File: src/rtl/mul.sv
// Sequential shift-add multiplier. Produces the 2N-bit product of X and Y,
// one partial-product step per clock, and exposes it as {high, res}.
// Shares the start/finished handshake and result split with the sequential
// divider so the ALU can drive both units identically.
//
// state | meaning
// ------+-------------------------------------------------------------
// IDLE  | waiting for start; res/high hold the last product
// RUN   | one conditional add per edge, N edges in total
// DONE  | finished pulse cycle; returns to IDLE on the next edge
module mul #(
    parameter int N      = 16,
    parameter bit SIGNED = 1'b1
) (
    input  logic         CLK,
    input  logic         reset,
    input  logic [N-1:0] X,
    input  logic [N-1:0] Y,
    input  logic         start,
    output logic [N-1:0] res,
    output logic [N-1:0] high,
    output logic         busy,
    output logic         finished
);

    localparam int CW = $clog2(N + 1);

    typedef enum logic [1:0] {
        S_IDLE = 2'd0,
        S_RUN  = 2'd1,
        S_DONE = 2'd2
    } state_t;

    state_t state_q, state_d;

    // Accumulated partial sum; the multiplicand is kept pre-shifted in a
    // 2N-bit register so each step is a plain add with no variable shifter.
    logic [2*N-1:0] acc_q, acc_d;
    logic [2*N-1:0] mc_q, mc_d;
    logic [N-1:0]   mp_q, mp_d;
    logic [CW-1:0]  cnt_q, cnt_d;
    logic           neg_q, neg_d;

    logic [N-1:0]   res_q, res_d;
    logic [N-1:0]   high_q, high_d;
    logic           busy_q, busy_d;
    logic           fin_q, fin_d;

    logic [N-1:0]   x_mag;
    logic [N-1:0]   y_mag;
    logic           neg_in;
    logic [2*N-1:0] acc_sum;
    logic [2*N-1:0] product;

    // Operand conditioning: magnitudes and result sign for the load edge.
    // The most negative value negates to itself, which read as unsigned is
    // exactly its magnitude 2^(N-1), so no extra bit is needed.
    always_comb begin
        x_mag  = X;
        y_mag  = Y;
        neg_in = 1'b0;
        if (SIGNED) begin
            if (X[N-1]) begin
                x_mag = -X;
            end
            if (Y[N-1]) begin
                y_mag = -Y;
            end
            neg_in = X[N-1] ^ Y[N-1];
        end
    end

    // One shift-add step and the final sign fix-up of the completed sum.
    always_comb begin
        acc_sum = acc_q;
        if (mp_q[0]) begin
            acc_sum = acc_q + mc_q;
        end
        product = neg_q ? -acc_sum : acc_sum;
    end

    // Next-state and datapath update; a start request overrides any state.
    always_comb begin
        state_d = state_q;
        acc_d   = acc_q;
        mc_d    = mc_q;
        mp_d    = mp_q;
        cnt_d   = cnt_q;
        neg_d   = neg_q;
        res_d   = res_q;
        high_d  = high_q;
        busy_d  = busy_q;
        fin_d   = 1'b0;

        case (state_q)
            S_IDLE: begin
                busy_d = 1'b0;
            end
            S_RUN: begin
                acc_d = acc_sum;
                mc_d  = mc_q << 1;
                mp_d  = mp_q >> 1;
                cnt_d = cnt_q - CW'(1);
                if (cnt_q == CW'(1)) begin
                    {high_d, res_d} = product;
                    fin_d           = 1'b1;
                    busy_d          = 1'b0;
                    state_d         = S_DONE;
                end
            end
            S_DONE: begin
                busy_d  = 1'b0;
                state_d = S_IDLE;
            end
            default: begin
                busy_d  = 1'b0;
                state_d = S_IDLE;
            end
        endcase

        if (start) begin
            acc_d   = '0;
            mc_d    = {{N{1'b0}}, x_mag};
            mp_d    = y_mag;
            neg_d   = neg_in;
            cnt_d   = CW'(N);
            busy_d  = 1'b1;
            fin_d   = 1'b0;
            state_d = S_RUN;
        end
    end

    // State and datapath registers with synchronous reset taking priority.
    always_ff @(posedge CLK) begin
        if (reset) begin
            state_q <= S_IDLE;
            acc_q   <= '0;
            mc_q    <= '0;
            mp_q    <= '0;
            cnt_q   <= '0;
            neg_q   <= 1'b0;
            res_q   <= '0;
            high_q  <= '0;
            busy_q  <= 1'b0;
            fin_q   <= 1'b0;
        end else begin
            state_q <= state_d;
            acc_q   <= acc_d;
            mc_q    <= mc_d;
            mp_q    <= mp_d;
            cnt_q   <= cnt_d;
            neg_q   <= neg_d;
            res_q   <= res_d;
            high_q  <= high_d;
            busy_q  <= busy_d;
            fin_q   <= fin_d;
        end
    end

    assign res      = res_q;
    assign high     = high_q;
    assign busy     = busy_q;
    assign finished = fin_q;

endmodule
File: config.mk
export PLATFORM = ihp-sg13g2
export DESIGN_NAME = mul
export DESIGN_NICKNAME = d
export VERILOG_FILES = /design/src/rtl/mul.sv
export SDC_FILE = /design/constraint.sdc
export NUM_CORES = 1
export LEC_CHECK = 0
export ABC_AREA = 1
export BUFFER_PORTS_ARGS = -buffer_cell sg13g2_buf_4
export CELL_PAD_IN_SITES_DETAIL_PLACEMENT = 1
export CELL_PAD_IN_SITES_GLOBAL_PLACEMENT = 1
export CORE_MARGIN = 25
export CORE_UTILIZATION = 51
export DETAILED_ROUTE_END_ITERATION = 6
export PLACE_DENSITY_LB_ADDON = 0.12
export SKIP_LAST_GASP = 1
export SLEW_MARGIN = 15
export SYNTH_ARGS = -nofsm -noshare
export SYNTH_HDL_FRONTEND = slang
export SYNTH_SLANG_ARGS = --single-unit
File: constraint.sdc
create_clock -name CLK -period 6.94 [get_ports CLK]
set_input_delay 0.694 -clock CLK [delete_from_list [all_inputs] [get_ports CLK]]
set_output_delay 0.694 -clock CLK [all_outputs]
set_load 0.03 [all_outputs]
==> results.yml, run 1 <==
status:
  run_status: "finished with violations"
  violations: "fanout limit"
worst_setup_path:
  critPathCaptureType: "flip-flop"
  critPathSlowestCell: "dfrbpq_1"
  cp.arrival_ns: 3.64
  cp_top_family: "simple AND/OR/NAND/NOR gates"
  critPathLaunchType: "flip-flop"
  r2r_cells: 30
  rrSetupSlack_ns: 3.54
  timing.critical_path.required_ns: 7.19
  slowest_delay_ns: 0.22
  path_buf_inv: 0
  worstSetupPathType: "reg -> reg"
  path_max_fanout: 6
  reg2reg_to: "high[14]"
  rr_startpoint: "mc_q[0]"
logic_synthesis:
  yosysSeqAreaShare_pct: 41.7
  synth_ff_type: "dfrbpq_1"
  synth_cell_types: 34
  synth-seq-cells: 122
  syn_inst: 1084
  synth_area_per_cell_um2: 13.2
  netlist_area_um2: 14300
  ys_warn_count: 1
clock_tree:
  cts_setup_buffers: 0
  cts_sinks: 122
  cts-buffers-inserted: 49
  clockRootBuffer: "buf_8"
  tritoncts: "done"
  ctsLongestPathBuffers: 3
  hold_buffers: 0
  insertion_delay_ns: 0.37
  path_clk_slew_ns: 0.02
  ctsResizeCount: 0
  htreeDepth: 5
route:
  antenna_left: 0
  initialDrtViolationCount: 454
  wl_per_cell_um: 25.3
  metal2Wirelength_um: 19700
  route.metal3.wl_um: 13300
  via_per_inst: 5.91
  wl_metal4_um: 984
  dr.pass1.iters: 5
  drc_errors: 0
  routed_wl_um: 34000
  num_vias: 7942
floorplan:
  pin_count: 69
  n_tap_cell: 0
  die_w_um: 218
  dieHeight_um: 218
  num_rows: 43
  start_util_pct: 52.7
  core_area_um2: 27200
  die_area_um2: 47300
place:
  dp.cells: 1289
  port_buffers: 68
  gp_congestion: 0.519
  place_area_um2: 16200
  post-place-ws_ns: 3.64
  hpwl_um: 24800
timing:
  fin_tns_setup_ns: 0
  finalHoldViolCount: 0
  setup_viol: 0
  fin_crit_ns: 3.40
  whs_ns: 0.307
  rsz0062_at_grt: "false"
  drv_fanout: 1
  finalClockSkew_ns: 0.0108
  fin_ws_ns: 3.54
  slew_headroom_pct: 84.8
  timing.final.crit_share_pct: 48.9
  slew_viol_final: 0
  worst_pin_slew_ns: 0.382
  max_freq_mhz: 295
power:
  powerDensity_nw_per_um2: 123
  vdd_drop_max_mv: 2.83
  clkPwrFrac_pct: 44.7
  p_seq_share_pct: 46.2
  switchingPower_w: 0.000431
  p_leak_nw: 535
  comb_power_share_pct: 9.0
  p_int_w: 0.00174
  swShare_pct: 19.8
global_route:
  grt_overflow_total: 0
  grtUsageTotal_pct: 9.65
  grt_pass1_wl_um: 54400
  grt_pass1_vias: 8160
  grt_antenna_before_repair: 0
  grt_max_degree: 17
min_path:
  hold_path_end: "cnt_q[4]"
  hold_depth: 2
  hp-start: "cnt_q[4]"
  min_path_type: "reg -> reg"
finish:
  final_nets: 1375
  fin_area_um2: 17700
  stdcell_count: 1344
  syn_to_final_growth_pct: 23.7
  drive_above_1_share_pct: 10.9
  diodes: 0
flow_run:
  drv_cap: 0
-- layout by cell type (no fill, tap or decap), types with 3 or more instances in the layout --
cell | netlist | layout
a21o_1 | 3 | 3
a21oi_1 | 169 | 169
a22oi_1 | 30 | 30
and2_1 | 3 | 3
buf_1 | 44 | 70
buf_16 | 0 | 16
buf_4 | 3 | 68
buf_8 | 6 | 33
dfrbpq_1 | 122 | 122
inv_1 | 118 | 124
nand2_1 | 167 | 167
nand2_2 | 13 | 13
nand2b_1 | 23 | 23
nand3_1 | 64 | 64
nand3b_1 | 16 | 16
nand4_1 | 3 | 3
nor2_1 | 89 | 89
nor2_2 | 7 | 7
nor2b_1 | 11 | 11
nor3_1 | 9 | 9
o21ai_1 | 118 | 118
or2_1 | 3 | 3
tiehi | 1 | 122
xnor2_1 | 27 | 27
xor2_1 | 20 | 20
-- flip-flops by register name, indices dropped and copies added, names as in the netlist --
signal and flops:
acc_q 32, mc_q 32, high 16, mp_q 16
res 16, cnt_q 5, state_q 2, busy 1
finished 1, neg_q 1
-- metrics by stage --
stage / util [%] / power [W]
floorplan: - / 0.00114
global placement: 59.6 / 0.00119
detailed placement: 59.6 / 0.00120
CTS: 65.2 / 0.00217
global route: 65.2 / 0.00224
finish: 65.2 / 0.00217
-- layer usage --
layer,track usage (%),share of wire [%],vias to the layer above
Metal5,0,0.059,-
Metal4,0.101,2.9,2
Metal3,13.6,39,164
Metal2,26.3,58,3678
Metal1,-,-,4098
-- how the worst max path moves through the flow --
stage	startpoint	end	slack, ns	cells after the start
floorplan	acc_q[0]	high[15]	4.15	28
finish	mc_q[0]	high[14]	3.54	30
global placement	acc_q[0]	high[15]	3.86	28
global route	mc_q[0]	high[15]	3.15	35
CTS	mc_q[0]	high[15]	3.59	30
detailed placement	mc_q[0]	high[15]	3.64	30
-- power groups by stage --
| stage | registers (W) | clock network (W) | logic, W |
|---|---|---|---|
| finish | 0.00100 | 0.000972 | 0.000197 |
| global route | 0.00101 | 0.00101 | 0.000218 |
| CTS | 0.00100 | 0.000975 | 0.000193 |
| detailed placement | 0.00101 | 0 | 0.000188 |
| global placement | 0.00101 | 0 | 0.000182 |
| floorplan | 0.00101 | 0 | 0.000132 |
-- cell type report --
cell class	count	area, um^2
timing repair buffer	138	1500
tie	122	885
multi-input combinational	788	7170
fill	1939	9430
sequential	122	5980
clock buffer	49	1500
inverter	119	650
clock inverter	6	32.7
-- synth_stat cells (3+ instances only) --
cell	n	area (um^2)
a21o_1	3	38.1
a21oi_1	169	1530
a22oi_1	30	325
and2_1	3	27.2
buf_1	44	319
buf_4	3	43.5
buf_8	6	142
dfrbpq_1	122	5980
inv_1	118	642
nand2_1	167	1210
nand2_2	13	142
nand2b_1	23	209
nand3_1	64	581
nand3b_1	16	203
nand4_1	3	32.7
nor2_1	89	646
nor2_2	7	76.2
nor2b_1	11	99.8
nor3_1	9	81.6
o21ai_1	118	1070
or2_1	3	27.2
xnor2_1	27	392
xor2_1	20	290
-- tightest hold or removal path: cells and delay by family (launching register included) --
kind / cells / cell delay (ns)
simple gates: 1 / 0.04
flops: 1 / 0.17
compound gates: 1 / 0.05
-- logic make-up (layout without fill, tap and decap cells) --
kind of cell	count (synthesis)	in the layout	share of synthesized area [%]
other	1	122	0.0507
xor gates and xnor gates	47	47	4.76
and+or+nand+nor	416	416	24.1
buffers and inverters	173	312	8.12
DFF	122	122	41.7
AOI/OAI and AO/OA	325	325	21.2
Note: power is estimated with default switching activity, not from simulation.
==> run 2: changes to the inputs <==
--- a/config.mk
+++ b/config.mk
@@ -10,7 +10,7 @@
 export CELL_PAD_IN_SITES_DETAIL_PLACEMENT = 1
 export CELL_PAD_IN_SITES_GLOBAL_PLACEMENT = 1
 export CORE_MARGIN = 25
-export CORE_UTILIZATION = 51
+export CORE_UTILIZATION = 42
 export DETAILED_ROUTE_END_ITERATION = 6
 export PLACE_DENSITY_LB_ADDON = 0.12
 export SKIP_LAST_GASP = 1
==> constraint.sdc (replaced) <==
create_clock -name CLK -period 2.8 [get_ports CLK]
set_input_delay 0.28 -clock CLK [delete_from_list [all_inputs] [get_ports CLK]]
set_output_delay 0.28 -clock CLK [all_outputs]
set_load 0.03 [all_outputs]
==> results.yml, run 2 (synthesis results as in run 1) <==
route:
  num_vias: 8375
  metal2Wirelength_um: 18300
  wl_metal4_um: 994
  routed_wl_um: 35600
  route.metal3.wl_um: 16300
  initialDrtViolationCount: 470
  drc_errors: 0
  dr.pass1.iters: 4
  antenna_left: 0
  via_per_inst: 5.56
  wl_per_cell_um: 23.6
finish:
  reg.largest.list: "acc_q (32), mc_q (32)"
  layout_common_cells: "buf_1, a21oi_1, nand2_1, tiehi, inv_1"
  fill_cells: 2428
  drive_above_1_share_pct: 13.9
  finish.utilization_pct: 57.3
  fin_area_um2: 19100
  stdcell_count: 1507
  final_common_cell: "buf_1"
  multiInputGateArea_um2: 7370
  syn_to_final_growth_pct: 33.5
  diodes: 0
  final_nets: 1538
  regArea_um2: 5980
timing:
  whs_ns: 0.0646
  rsz0062_at_grt: "true"
  slew_headroom_pct: 83.9
  drv_fanout: 1
  slew_viol_final: 0
  max_freq_mhz: 320
  setup_viol: 11
  worst_pin_slew_ns: 0.404
  finalHoldViolCount: 0
  finalClockSkew_ns: 0.0105
  fin_ws_ns: -0.324
  fin_crit_ns: 3.12
  timing.final.crit_share_pct: 112
floorplan:
  n_tap_cell: 0
  core_area_um2: 33400
  start_util_pct: 42.9
  num_rows: 48
  die_w_um: 235
  die_area_um2: 55100
  dieHeight_um: 235
  pin_count: 69
worst_setup_path:
  reg2reg_to: "res[8]"
  timing.critical_path.required_ns: 3.05
  path_max_fanout: 2
  cpMostUsedCell: "buf_1"
  cp.arrival_ns: 3.37
  r2r_cells: 35
  rr_startpoint: "acc_q[0]"
  critPathSlowestCell: "dfrbpq_2"
  worstSetupPathType: "reg -> reg"
  rrSetupSlack_ns: -0.32
  path_buf_inv: 23
  critPathCaptureType: "flip-flop"
  critical_path.startpoint: "acc_q[0]"
  slowest_delay_ns: 0.19
  cp_top_family: "buffers and inverters"
  critPathLaunchType: "flip-flop"
min_path:
  hold_path_end: "mp_q[15]"
  min_path_type: "in -> reg"
  hold_depth: 2
  hp-start: "reset"
place:
  hpwl_um: 25500
  place_area_um2: 16700
  dp.cells: 1367
  port_buffers: 68
  gp_congestion: 0.518
status:
  violations: "fanout limit, setup timing"
  run_status: "finished with violations"
clock_tree:
  clockRootBuffer: "buf_8"
  insertion_delay_ns: 0.37
  cts-buffers-inserted: 49
  hold_buffers: 0
  tritoncts: "done"
  ctsLongestPathBuffers: 3
  cts_sinks: 122
  path_clk_slew_ns: 0.03
  htreeDepth: 5
global_route:
  grt_pass1_wl_um: 55000
  grt_overflow_total: 0
  grt_antenna_before_repair: 0
  grtUsageTotal_pct: 8.44
  grt_pass1_vias: 8623
  grt_max_degree: 17
power:
  vdd_drop_max_mv: 4.94
  powerDensity_nw_per_um2: 287
  p_total_w: 0.00549
  p_leak_nw: 834
flow_run:
  drv_cap: 0
[run 2: layout make-up]
class	count	area share (%)
multi-input cells	788	38.5
flip-flops and latches	122	31.3
repair buffers	301	14.1
clock buffers	49	7.87
tie cells	122	4.63
inverters	119	3.43
clock inverters	6	0.171
[run 2: where the power goes]
part | switching (W) | internal [W]
clock network | 0.000690 | 0.00170
logic | 0.000365 | 0.000243
registers | 0.0000405 | 0.00245
total | 0.00110 | 0.00439
[run 2: what timing repair did]
item / in CTS / in global routing
setup buffers: 58 / 46
resized for setup: 16 / 46
hold endpoints to repair: 0 / 0
pin swaps: 18 / 29
setup endpoints to repair: 7 / 23
cloned: 0 / 0
[run 2: through the flow]
step / worst slack [ns] / setup TNS [ns]
after floorplan: 0.00938 / 0
after global placement: -0.0849 / -0.233
after detailed placement: -0.157 / -0.697
after CTS: -0.0928 / -0.563
after global routing: -0.563 / -6.73
final: -0.324 / -2.43
[run 2: layer usage]
| layer | vias up | track usage [%] | part of all wire (%) |
|---|---|---|---|
| Metal5 | - | 0 | 0 |
| Metal4 | 0 | 0.270 | 2.8 |
| Metal3 | 148 | 14.1 | 46 |
| Metal2 | 3801 | 20.0 | 51 |
| Metal1 | 4426 | - | - |
[run 2: worst max-delay path by stage]
stage / endpoint / slack (ns) / depth (start not counted)
after global placement: high[15] / -0.08 / 34
after detailed placement: high[15] / -0.16 / 32
final: res[8] / -0.32 / 35
after global routing: res[8] / -0.56 / 37
after floorplan: high[15] / 0.009 / 28
after CTS: high[15] / -0.09 / 32
[run 2: worst register-to-register path: cells and delay by family (launching register included)]
| kind | cells | stage delay [ns] |
|---|---|---|
| xor gates and xnor gates | 2 | 0.21 |
| buffers and inverters | 23 | 1.65 |
| AOI/OAI and AO/OA | 4 | 0.41 |
| and+or+nand+nor | 6 | 0.53 |
| DFF | 1 | 0.19 |
